## src/rtl/byte_lane_scheduler_pkg.sv

```systemverilog
// Shared constants, FSM state type and helpers for the byte lane scheduler.
package byte_lane_scheduler_pkg;

  localparam int BYTES_PER_WORD = 4;
  localparam int WORD_W         = 32;
  localparam int BYTE_W         = 8;
  localparam int CNT_W          = $clog2(BYTES_PER_WORD);

  typedef enum logic {
    IDLE,
    SEND
  } state_t;

  // Increment with wrap back to zero at n.
  function automatic int unsigned wrap_inc(input int unsigned v, input int unsigned n);
    return ((v + 1) >= n) ? 0 : (v + 1);
  endfunction

endpackage

```

## src/rtl/byte_lane_scheduler_rr_arbiter.sv

```systemverilog
// Round-robin arbiter: first valid requester at or after the pointer wins.
module rr_arbiter #(
  parameter int NUM_REQ = 4,
  parameter int LANE_W  = $clog2(NUM_REQ)
) (
  input  logic [NUM_REQ-1:0] i_req,
  input  logic [LANE_W-1:0]  i_ptr,
  input  logic               i_en,
  output logic [NUM_REQ-1:0] o_grant,
  output logic [LANE_W-1:0]  o_idx
);

  logic              w_found;
  logic [LANE_W-1:0] w_pos;

  // Scan ptr, ptr+1, ... modulo NUM_REQ and grant the first valid request.
  always_comb begin
    o_grant = '0;
    o_idx   = '0;
    w_found = 1'b0;
    w_pos   = '0;
    for (int unsigned off = 0; off < NUM_REQ; off++) begin
      w_pos = LANE_W'((32'(i_ptr) + off) % NUM_REQ);
      if (i_en && !w_found && i_req[w_pos]) begin
        w_found        = 1'b1;
        o_grant[w_pos] = 1'b1;
        o_idx          = w_pos;
      end
    end
  end

endmodule

```

## src/rtl/byte_lane_scheduler.sv

```systemverilog
// Round-robin scheduler feeding one 32-to-8 serializer from NUM_REQ word sources.
module byte_lane_scheduler
  import byte_lane_scheduler_pkg::*;
#(
  parameter  int NUM_REQ = 4,
  localparam int LANE_W  = $clog2(NUM_REQ)
) (
  input  logic                      clk_4f,
  input  logic                      reset,
  input  logic [NUM_REQ-1:0]        req_valid,
  input  logic [NUM_REQ*WORD_W-1:0] req_data,
  output logic [NUM_REQ-1:0]        req_ready,
  input  logic                      pause,
  output logic [BYTE_W-1:0]         data_out,
  output logic                      valid_out,
  output logic                      sof_out,
  output logic [LANE_W-1:0]         lane_id,
  output logic                      busy
);

  localparam logic [CNT_W-1:0] LAST_CNT = CNT_W'(BYTES_PER_WORD - 1);

  state_t              r_state;
  logic [CNT_W-1:0]    r_byte_cnt;
  logic [LANE_W-1:0]   r_ptr;
  logic [LANE_W-1:0]   r_lane;
  logic [WORD_W-1:0]   r_shift;
  logic [BYTE_W-1:0]   r_data_out;
  logic                r_valid_out;
  logic                r_sof_out;
  logic [LANE_W-1:0]   r_lane_id;

  logic                w_last;
  logic                w_accept_en;
  logic [NUM_REQ-1:0]  w_grant;
  logic [LANE_W-1:0]   w_idx;
  logic                w_hs;
  logic [WORD_W-1:0]   w_word;

  assign w_last      = (r_state == SEND) && (r_byte_cnt == LAST_CNT);
  assign w_accept_en = ((r_state == IDLE) || w_last) && !pause && !reset;

  rr_arbiter #(
    .NUM_REQ (NUM_REQ),
    .LANE_W  (LANE_W)
  ) u_arb (
    .i_req   (req_valid),
    .i_ptr   (r_ptr),
    .i_en    (w_accept_en),
    .o_grant (w_grant),
    .o_idx   (w_idx)
  );

  // Grant only ever lands on a valid requester, so any grant is a handshake.
  assign w_hs      = |w_grant;
  assign req_ready = w_grant;

  // Select the granted requester's word.
  always_comb begin
    w_word = '0;
    for (int unsigned i = 0; i < NUM_REQ; i++) begin
      if (w_grant[i]) begin
        w_word = req_data[i*WORD_W +: WORD_W];
      end
    end
  end

  // FSM, byte counter, shift register and registered byte outputs.
  always_ff @(posedge clk_4f) begin
    if (reset) begin
      r_state     <= IDLE;
      r_byte_cnt  <= '0;
      r_ptr       <= '0;
      r_lane      <= '0;
      r_shift     <= '0;
      r_data_out  <= '0;
      r_valid_out <= 1'b0;
      r_sof_out   <= 1'b0;
      r_lane_id   <= '0;
    end else begin
      if (r_state == SEND) begin
        r_data_out  <= r_shift[WORD_W-1 -: BYTE_W];
        r_shift     <= r_shift << BYTE_W;
        r_valid_out <= 1'b1;
        r_sof_out   <= (r_byte_cnt == '0);
        r_lane_id   <= r_lane;
        r_byte_cnt  <= r_byte_cnt + 1'b1;
        if (w_last) begin
          r_state <= IDLE;
        end
      end else begin
        r_data_out  <= '0;
        r_valid_out <= 1'b0;
        r_sof_out   <= 1'b0;
        r_lane_id   <= '0;
      end
      // A handshake in the last-byte cycle overrides the shift/count/state
      // updates above, so the next word follows with no bubble.
      if (w_hs) begin
        r_shift    <= w_word;
        r_lane     <= w_idx;
        r_ptr      <= LANE_W'(wrap_inc(32'(w_idx), NUM_REQ));
        r_byte_cnt <= '0;
        r_state    <= SEND;
      end
    end
  end

  assign data_out  = r_data_out;
  assign valid_out = r_valid_out;
  assign sof_out   = r_sof_out;
  assign lane_id   = r_lane_id;
  assign busy      = (r_state == SEND);

endmodule

```

## config.mk

```make
export PLATFORM = ihp-sg13g2
export DESIGN_NAME = byte_lane_scheduler
export DESIGN_NICKNAME = d
export VERILOG_FILES = /design/src/rtl/byte_lane_scheduler_pkg.sv /design/src/rtl/byte_lane_scheduler_rr_arbiter.sv /design/src/rtl/byte_lane_scheduler.sv
export SDC_FILE = /design/constraint.sdc
export NUM_CORES = 1
export LEC_CHECK = 0
export BUFFER_PORTS_ARGS = -buffer_cell sg13g2_buf_2
export CORE_ASPECT_RATIO = 0.5
export CORE_MARGIN = 20
export CORE_UTILIZATION = 45
export CTS_CLUSTER_SIZE = 8
export DETAILED_ROUTE_END_ITERATION = 12
export GPL_TIMING_DRIVEN = 0
export PLACE_DENSITY_LB_ADDON = 0.3
export SYNTH_ARGS = -nofsm -noshare
export SYNTH_HDL_FRONTEND = slang
export SYNTH_SLANG_ARGS = --single-unit
export TNS_END_PERCENT = 10
```

## constraint.sdc

```tcl
create_clock -name clk_4f -period 1.1 [get_ports clk_4f]
set_input_delay 0.055 -clock clk_4f [delete_from_list [all_inputs] [get_ports clk_4f]]
set_output_delay 0.055 -clock clk_4f [all_outputs]
set_load 0.01 [all_outputs]
```

==> results of run 1 <==
## per-stage QoR
stage / cell area, µm² / utilization / TNS, ns
floorplan: 6270 / - / 0
global placement: 7630 / 0.624 / -8.75
detailed placement: 7890 / 0.645 / -21.99
CTS: 8750 / 0.715 / -5.44
global route: 8970 / 0.734 / -9.60
finish: 8970 / 0.734 / -5.79
## power by group through the flow
stage               logic, µW  registers, µW  clock network (µW)
global route             1240           2760                1210
global placement          825           2770                   0
CTS                      1050           2750                1140
floorplan                 519           2760                   0
detailed placement        893           2780                   0
finish                   1150           2760                1140
## what timing repair did
item                       CTS  global route
setup endpoints to repair   55            48
gates resized for setup     79            25
setup buffers               20            12
pin swaps                   23            39
## sequential cells by signal, indices dropped and copies added, names as in the netlist
| signal | cells |
|---|---|
| valid_out | 1 |
| r_shift | 32 |
| r_byte_cnt | 2 |
| sof_out | 1 |
| r_ptr | 2 |
| lane_id | 2 |
| r_lane | 2 |
| busy | 1 |
| data_out | 8 |
## kinds of logic (layout without fill, tap and decap cells)
kind of cell,count (synthesis),count (layout),synth area share
other,1,51,0.00123
and+or+nand+nor,163,163,0.232
AOI/OAI and AO/OA,138,138,0.273
DFF,51,51,0.424
buffers and inverters,51,283,0.0658
xor gates and xnor gates,2,2,0.00492
## placed cells by master, fill, tap and decap left out, drive strengths merged, types with 2 or more instances in the layout
master and count:
buf 263, tiehi 51, and2 18, a21oi 29
nor2b 29, a22oi 49, nor2 67, inv 20
nand2 10, o21ai 9, dfrbpq 51, or2 2
a21o 5, nor3 8, nand2b 28, a221oi 46
## worst paths after layout
path | depth (start not counted) | start | to | slack (ns)
worst max register to register | 10 | r_ptr[1] | r_shift[24] | -0.22
worst min register to register | 1 | r_shift[29] | data_out[5] | 0.27
worst max-delay path | 10 | r_ptr[1] | r_shift[24] | -0.22
worst min-delay path | 3 | req_data[11] | r_shift[11] | 0.09
## layer usage
| metal | up-vias | track usage | routed length, µm |
|---|---|---|---|
| Metal5 | - | 0 | 31 |
| Metal4 | 4 | 0.00286 | 993 |
| Metal3 | 160 | 0.178 | 9260 |
| Metal2 | 1866 | 0.256 | 9880 |
| Metal1 | 2028 | - | - |
## cell type report
type	instances	area (µm²)	area share
buffer	34	417	0.0465
clock buffer	11	227	0.0253
clock inverter	5	27.2	0.00303
inverter	15	81.6	0.00910
multi-input combinational	303	3060	0.342
sequential	51	2510	0.279
tie	51	370	0.0413
timing repair buffer	218	2280	0.254
## tightest hold or removal path: stages
cell            delay, ns
sg13g2_buf_2         0.06
sg13g2_a22oi_1       0.06
sg13g2_a21oi_1       0.06
==> qor.yml, run 1 <==
floorplanning:
  io_pins: 152
  design.die.area_mm2: 0.0244
  nWellTaps: 0
  placeableCoreArea_mm2: 0.0122
  starting_utilization_of_the_core_area: 0.482
  die_height_um: 121
  floorplan.rows: 20
  die_width_um: 202
drt:
  drt_first_pass_iters: 4
  drt-wirelength-per-cell_um: 29.3
  route.final.wire_length_um: 20200
  drt_drc_violations_left: 0
  post_drt_via_cell_ratio: 5.90
  dr_total_vias: 4058
  drtAntennaViolNets: 0
  iter_0_drt_violations: 366
worst_hold_path:
  hold_path_class: "in -> reg"
power:
  swShare: 0.222
  total_switching_power_uw: 1120
  comb_power_share: 0.228
  internal_power_uw: 3920
  pwr_density_cell_mw_per_mm2: 562
  power_frac_seq: 0.547
  ir_drop_uv: 11800
  reported_leakage_power_uw: 0.278
  pwr-share-clk: 0.225
  total_power_uw: 5040
synth:
  synthesis.area_mm2: 0.00590
  synthesis.instances: 406
  post_synth_main_area_contributors: "sg13g2_dfrbpq_1 (42%), sg13g2_a221oi_1 (11%), sg13g2_a22oi_1 (9.0%), sg13g2_nor2_1 (8.1%), sg13g2_a21oi_1 (4.5%)"
  synth.largest_area_cell: "sg13g2_dfrbpq_1"
  yosys_register_bits: 51
  synth_seq_area_share: 0.424
  synthFlopType: "sg13g2_dfrbpq_1"
  netlist_top_cells_count: "sg13g2_nor2_1 (66), sg13g2_dfrbpq_1 (51), sg13g2_a22oi_1 (49)"
  netlist-cell-type-count: 25
  synth_largest_type_area_fraction: 0.424
  yosysMostFrequentCell: "sg13g2_nor2_1"
  synth-warning-count: 1
  average_cell_area_after_synthesis_um2: 14.5
setup_path:
  kind_of_cell_adding_the_most_delay_to_the_critical_path: "buffers and inverters"
  cp.required_ns: 1.16
  critical_path.max_stage_delay_ns: 0.17
  timing_worst_setup_path_type: "reg -> reg"
  path_max_fanout: 8
  startpoint_type: "flip-flop"
  crit_path_cell_trace: "buf_2, buf_8, nor2_2, a221oi_1, buf_1, nor2_2, buf_2, buf_4, a22oi_1, a21oi_1"
  path_buf_inv: 5
  end_kind: "flip-flop"
  worst_ep_arrival_time_ns: 1.37
  critical-path-slowest-cell: "sg13g2_dfrbpq_1"
clocking:
  cts_made_buffers: 9
  clock_tree.htree_level_count: 3
  clk-insertion-delay-late_ns: 0.18
  cts.sinks: 51
  ctsRootBufferMaster: "sg13g2_buf_8"
  cts.reportedPaths.clkPinSlew_ns: 0.03
  cts.path.max_buffers: 2
  holdBufCountCts: 0
  cts_tree: "built"
global_route:
  first_global_vias: 4153
  maximum_number_of_pins_on_one_net_before_global_route_repair: 9
  grt_pass1_wl_um: 29000
  residual_overflow_from_global_routing: 0
  grt.total_usage: 0.106
  grt_antenna_before_repair: 0
sta:
  relSlewSlack: 0.919
  max_freq_ghz: 0.760
  holdWs_ns: 0.0917
  worst_slew_pin_slew_ns: 0.203
  timing_hold_violations_final: 0
  fanout_violations: 0
  setup-violations-final: 41
  grt_setup_unrepaired: "true"
  share_of_the_clock_period_used_by_the_worst_path: 1.20
  worst_case_clock_skew_ns: 0.00411
  drv_slew: 0
  setup_slack_ns: -0.215
  finalWorstPathRequiredPeriod_ns: 1.32
placement:
  place_congestion: 0.607
  place_hpwl_um: 15400
  placement.io_buffers: 150
  pre_cts_slack_ns: -0.587
  place.detailed.instances: 642
cells_and_area:
  fillerInstances: 556
  synthToLayoutAreaGrowth_pct: 52.0
  finish.net_count: 818
  final_cell_count_no_fill: 688
  post_route_cells_drive_above_1_share: 0.343
  antenna_cells: 0
job:
  maxCapViolCount: 0
run_status:
  status: "finished, violations left"
  failed_checks: "setup timing"
No activity file was read; power rests on OpenSTA's default activity.
==> run 2: changes to the inputs <==
==> constraint.sdc (replaced) <==
create_clock -name clk_4f -period 1.1 [get_ports clk_4f]
set_input_delay 0.055 -clock clk_4f [delete_from_list [all_inputs] [get_ports clk_4f]]
set_output_delay 0.055 -clock clk_4f [all_outputs]
set_load 0.02 [all_outputs]
==> run 2 against run 1 <==
  * The run still ends with setup timing unresolved
  * Critical endpoint is now r_shift[11]
  * Sequential share of layout area hardly changed
  * Hold slack hardly changed
  * Power is 0.64% higher
  * Worst setup slack worse by 0.047 ns
  * Largest cell class unchanged
  * Global-route usage is 0.43 points higher
==> qor.yml, run 2 (synthesis results as in run 1) <==
drt:
  drtAntennaViolNets: 0
  drt_first_pass_iters: 4
  drt_drc_violations_left: 0
  iter_0_drt_violations: 295
  dr_total_vias: 4069
  post_drt_via_cell_ratio: 6.02
  drt-wirelength-per-cell_um: 31.2
  route.final.wire_length_um: 21100
floorplanning:
  io_pins: 152
  placeableCoreArea_mm2: 0.0122
  nWellTaps: 0
  die_width_um: 202
  starting_utilization_of_the_core_area: 0.482
  design.die.area_mm2: 0.0244
  die_height_um: 121
  floorplan.rows: 20
job:
  maxCapViolCount: 0
placement:
  place_congestion: 0.612
  place_area_mm2: 0.00789
  place_hpwl_um: 15600
  placement.io_buffers: 150
  pre_cts_slack_ns: -0.542
sta:
  holdWs_ns: 0.0912
  max_freq_ghz: 0.734
  finalWorstPathRequiredPeriod_ns: 1.36
  worst_case_clock_skew_ns: 0.00456
  setup_slack_ns: -0.262
  grt_setup_unrepaired: "true"
  drv_slew: 0
  timing_hold_violations_final: 0
  timing.setup.tns_ns: -6.80
  setup-violations-final: 42
  share_of_the_clock_period_used_by_the_worst_path: 1.24
  worst_slew_pin_slew_ns: 0.212
  fanout_violations: 0
  relSlewSlack: 0.916
clocking:
  cts.sinks: 51
  clk-insertion-delay-late_ns: 0.18
  ctsRootBufferMaster: "sg13g2_buf_8"
  cts_made_buffers: 9
  cts.reportedPaths.clkPinSlew_ns: 0.03
  holdBufCountCts: 0
  cts_tree: "built"
  cts.path.max_buffers: 2
  clock_tree.htree_level_count: 3
power:
  ir_drop_uv: 7130
  pwr_density_cell_mw_per_mm2: 566
  reported_leakage_power_uw: 0.277
cells_and_area:
  fillerInstances: 572
  final_core_util: 0.734
  finish.net_count: 808
  max_reg_flops: 32
  mostFrequentLayoutCell: "sg13g2_buf_2"
  top_register: "r_shift"
  final_area_mm2: 0.00898
  post_route_cells_drive_above_1_share: 0.345
  synthToLayoutAreaGrowth_pct: 52.1
  most-common-layout-cells: "sg13g2_buf_2 (166), sg13g2_nor2_1 (61), sg13g2_tiehi (51)"
  antenna_cells: 0
  layout.area.seq_mm2: 0.00251
  area_of_combinational_cells_with_multiple_inputs_mm2: 0.00306
global_route:
  residual_overflow_from_global_routing: 0
  grt_antenna_before_repair: 0
  grt.total_usage: 0.111
  first_global_vias: 4125
  grt_pass1_wl_um: 29800
  maximum_number_of_pins_on_one_net_before_global_route_repair: 9
worst_hold_path:
  worst_hold_path.num_cells: 3
  hold_path_class: "in -> reg"
setup_path:
  critical-path-slowest-cell: "sg13g2_dfrbpq_1"
  cpMostUsedCell: "sg13g2_buf_8"
  crit_path_cell_trace: "buf_2, buf_8, nor2b_2, a221oi_1, buf_2, nor2b_2, buf_8, buf_4, buf_8, a22oi_1, a21oi_1"
  startpoint_type: "flip-flop"
  critical_path.max_stage_delay_ns: 0.18
  worst_ep_arrival_time_ns: 1.42
  end_kind: "flip-flop"
  cp.required_ns: 1.16
  timing_worst_setup_path_type: "reg -> reg"
  path_max_fanout: 8
  ff2ff_path_depth: 11
run_status:
  status: "finished, violations left"
  failed_checks: "setup timing"
[run 2: cell types whose count changed in the layout (fill, tap and decap cells not counted), sizes merged]
cell,change
buf,-12
[run 2: final cells by class]
cell class,count,area share
Clock inverter,5,0.00303
Buffer,35,0.0497
Inverter,15,0.00910
Multi-Input combinational cell,303,0.341
Timing Repair Buffer,207,0.253
Tie cell,51,0.0412
Clock buffer,9,0.0237
Sequential cell,51,0.279
[run 2: where the power goes]
group	total (µW)	internal, µW	switching [µW]
combinational	1190	598	592
clock	1130	617	512
sequential	2760	2700	57.7
[run 2: critical path: cells and delay by family (launching register included)]
| kind | cells | cell delay, ns |
|---|---|---|
| buf+inv | 6 | 0.58 |
| compound gates | 3 | 0.35 |
| simple gates | 2 | 0.13 |
| flops | 1 | 0.18 |
[run 2: per-layer routing]
layer	GRT usage	share of wire	wire length, µm
Metal2	0.264	0.47	9800
Metal3	0.180	0.46	9580
Metal4	0.0126	0.079	1660
Metal5	0	0.0011	24
[run 2: worst paths after layout]
| kind | from | slack [ns] | end |
|---|---|---|---|
| worst max register to register | r_ptr[1] | -0.26 | r_shift[11] |
| worst min-delay path | req_data[16] | 0.09 | r_shift[16] |
| worst min register to register | r_shift[29] | 0.27 | data_out[5] |
| worst max-delay path | r_ptr[1] | -0.26 | r_shift[11] |
[run 2: what timing repair did]
| action | CTS | global route |
|---|---|---|
| endpoints found under the setup margin | 55 | 52 |
| setup buffers | 17 | 5 |
| gates resized for setup | 89 | 15 |
| pin swaps | 38 | 17 |
[run 2: stage by stage]
stage | cells | power [µW]
6_report | 676 | 5080
4_1_cts | 672 | 4970
2_1_floorplan | 456 | 3280
3_3_place_gp | 606 | 3610
3_5_place_dp | 642 | 3680
5_1_grt | 676 | 5250
==> run 3: changes to the inputs <==
--- a/config.mk
+++ b/config.mk
@@ -5,10 +5,11 @@
 export SDC_FILE = /design/constraint.sdc
 export NUM_CORES = 1
 export LEC_CHECK = 0
+export ABC_AREA = 1
 export BUFFER_PORTS_ARGS = -buffer_cell sg13g2_buf_2
 export CORE_ASPECT_RATIO = 0.5
 export CORE_MARGIN = 20
-export CORE_UTILIZATION = 45
+export CORE_UTILIZATION = 53
 export CTS_CLUSTER_SIZE = 8
 export DETAILED_ROUTE_END_ITERATION = 12
 export GPL_TIMING_DRIVEN = 0
==> constraint.sdc (replaced) <==
create_clock -name clk_4f -period 1.4 [get_ports clk_4f]
set_input_delay 0.07 -clock clk_4f [delete_from_list [all_inputs] [get_ports clk_4f]]
set_output_delay 0.07 -clock clk_4f [all_outputs]
set_load 0.02 [all_outputs]
==> run 3 against run 2 <==
  * Power is 110% higher
  * Core utilization is 9.3 points higher
  * Clock power is 23% lower
  * Sequential share of layout area is 4.7 points lower
  * Critical path type unchanged
  * Die area is 2.2% higher
  * Synthesized cell count is 56% higher
  * Cell count is 37% higher
  * The run still ends with setup timing unresolved
  * Fmax is 31% lower
  * Count of clock-buffer cells in the layout stayed put
  * Hold slack worse by 0.035 ns
  * Largest cell class unchanged
  * Clock skew is 0.0014 ns higher
  * Design area is 20% higher
==> qor.yml, run 3 <==
floorplanning:
  die_height_um: 122
  die_width_um: 204
  floorplan.rows: 21
  io_pins: 152
  nWellTaps: 0
  starting_utilization_of_the_core_area: 0.549
  placeableCoreArea_mm2: 0.0130
  design.die.area_mm2: 0.0250
sta:
  drv_slew: 0
  setup-violations-final: 43
  setup_slack_ns: -0.588
  relSlewSlack: 0.911
  grt_setup_unrepaired: "true"
  finalWorstPathRequiredPeriod_ns: 1.99
  fanout_violations: 0
  holdWs_ns: 0.0565
  worst_case_clock_skew_ns: 0.00593
  worst_slew_pin_slew_ns: 0.222
  timing_hold_violations_final: 0
  share_of_the_clock_period_used_by_the_worst_path: 1.42
  max_freq_ghz: 0.503
clocking:
  cts.path.max_buffers: 2
  cts_made_buffers: 9
  clock_tree.htree_level_count: 3
  cts_tree: "built"
  holdBufCountCts: 0
  cts.sinks: 51
  clk-insertion-delay-late_ns: 0.18
  ctsRootBufferMaster: "sg13g2_buf_8"
  cts.reportedPaths.clkPinSlew_ns: 0.04
setup_path:
  rrSetupSlack_ns: -0.59
  path_max_fanout: 8
  cp.required_ns: 1.44
  ff2ff_path_depth: 20
  end_kind: "flip-flop"
  crit-reg2reg-capture: "r_shift[4]"
  timing_worst_setup_path_type: "reg -> reg"
  reg2reg_from: "r_ptr[1]"
  startpoint_type: "flip-flop"
  worst_ep_arrival_time_ns: 2.03
synth:
  synth_largest_type_area_fraction: 0.349
  yosysMostFrequentCell: "sg13g2_nand2_1"
  synthesis.area_mm2: 0.00716
  synth_seq_area_share: 0.349
  synth.largest_area_cell: "sg13g2_dfrbpq_1"
  yosys_register_bits: 51
  synthFlopType: "sg13g2_dfrbpq_1"
  netlist-cell-type-count: 22
  average_cell_area_after_synthesis_um2: 11.3
  synthesis.instances: 635
  synth-warning-count: 1
  netlist_top_cells_count: "sg13g2_nand2_1 (257), sg13g2_nand3_1 (100), sg13g2_nor2_1 (70)"
  post_synth_main_area_contributors: "sg13g2_dfrbpq_1 (35%), sg13g2_nand2_1 (26%), sg13g2_nand3_1 (13%), sg13g2_nor2_1 (7.1%), sg13g2_nor2b_1 (4.4%)"
cells_and_area:
  synthToLayoutAreaGrowth_pct: 50.5
  layout.area.seq_mm2: 0.00250
  post_route_cells_drive_above_1_share: 0.313
  top_register: "r_shift"
  most-common-layout-cells: "sg13g2_nand2_1 (233), sg13g2_buf_2 (160), sg13g2_nand3_1 (100)"
  final_core_util: 0.827
  fillerInstances: 512
  max_reg_flops: 32
  final_area_mm2: 0.0108
  antenna_cells: 0
  area_of_combinational_cells_with_multiple_inputs_mm2: 0.00411
  finish.net_count: 1059
  final_cell_count_no_fill: 927
  mostFrequentLayoutCell: "sg13g2_nand2_1"
drt:
  post_drt_via_cell_ratio: 5.72
  route.final.wire_length_um: 24200
  drt_first_pass_iters: 5
  drt-wirelength-per-cell_um: 26.1
  iter_0_drt_violations: 430
  dr_total_vias: 5301
  drt_drc_violations_left: 0
  drtAntennaViolNets: 0
worst_hold_path:
  worst_hold_path.num_cells: 2
  launch_point_of_the_worst_hold_path: "reset"
  hold_path_class: "in -> reg"
  worst_hold_path.endpoint: "r_lane[1]"
power:
  ir_drop_uv: 25600
  reported_leakage_power_uw: 0.246
  total_power_uw: 10600
  pwr_density_cell_mw_per_mm2: 980
global_route:
  maximum_number_of_pins_on_one_net_before_global_route_repair: 9
  grt.total_usage: 0.115
  first_global_vias: 4712
  residual_overflow_from_global_routing: 0
  grt_antenna_before_repair: 0
  grt_pass1_wl_um: 32200
run_status:
  status: "finished, violations left"
  failed_checks: "setup timing"
placement:
  place_area_mm2: 0.00924
  place_congestion: 0.609
  place.detailed.instances: 871
  place_hpwl_um: 16000
  placement.io_buffers: 150
job:
  maxCapViolCount: 0
==> run 3: cell type report <==
class,count,area share
Buffer,38,0.0564
Clock buffer,9,0.0197
Clock inverter,5,0.00253
Inverter,50,0.0281
Multi-Input combinational cell,493,0.381
Sequential cell,51,0.232
Tie cell,51,0.0344
Timing Repair Buffer,230,0.245
==> run 3: cell families after synthesis <==
logic type | count (synthesis) | share of synthesized area
other | 1 | 0.00101
xor gates and xnor gates | 2 | 0.00406
AOI/OAI and AO/OA | 9 | 0.0117
DFF | 51 | 0.349
and+or+nand+nor | 482 | 0.532
buffers and inverters | 90 | 0.102
==> run 3: how the worst max path moves through the flow <==
stage	start	to	slack [ns]	depth (start not counted)
finish	r_ptr[1]	r_shift[4]	-0.59	20
detailed placement	r_ptr[1]	r_shift[24]	-0.95	22
floorplan	r_ptr[0]	r_shift[31]	-0.02	16
CTS	r_ptr[0]	r_shift[24]	-0.37	21
global route	r_ptr[1]	r_shift[15]	-0.66	22
global placement	r_ptr[0]	r_shift[0]	-0.27	15
==> run 3: report_power, final <==
part / total (µW) / switching (µW) / internal, µW
registers: 2720 / 96.4 / 2620
clock network: 868 / 384 / 484
logic: 6970 / 3390 / 3580
==> run 3: metal layers <==
layer   routed length, µm  up-vias  track usage
Metal5                 61        -     0.000416
Metal4               2950       16      0.00602
Metal3               9040      418        0.161
Metal2              12100     2349        0.315
Metal1                  -     2518            -
==> run 3: stage by stage <==
step	setup TNS (ns)	setup WS [ns]
after global placement	-7.47	-0.268
after global routing	-24.58	-0.657
after CTS	-13.10	-0.370
after detailed placement	-30.93	-0.945
after floorplan	-0.507	-0.0175
final	-20.46	-0.588
==> run 3: repair_timing <==
action | in CTS | in global routing
setup buffers | 38 | 12
setup endpoints to repair | 43 | 43
pin swaps | 18 | 18
resized for setup | 114 | 35
==> run 3: critical path: stages (launching register included) <==
cell and delay (ns):
sg13g2_dfrbpq_2 0.19, sg13g2_buf_8 0.08, sg13g2_buf_8 0.09, sg13g2_nor2_2 0.09
sg13g2_nor2_2 0.08, sg13g2_nand2_2 0.05, sg13g2_nand2_2 0.08, sg13g2_inv_2 0.04
sg13g2_nor2_2 0.05, sg13g2_buf_1 0.07, sg13g2_buf_1 0.07, sg13g2_nand3_1 0.06
sg13g2_nand2_1 0.09, sg13g2_nor2b_2 0.08, sg13g2_nand2_2 0.10, sg13g2_nor2_2 0.11
sg13g2_buf_8 0.10, sg13g2_buf_16 0.08, sg13g2_nand2_2 0.13, sg13g2_nand2_1 0.07
sg13g2_nor2b_1 0.14
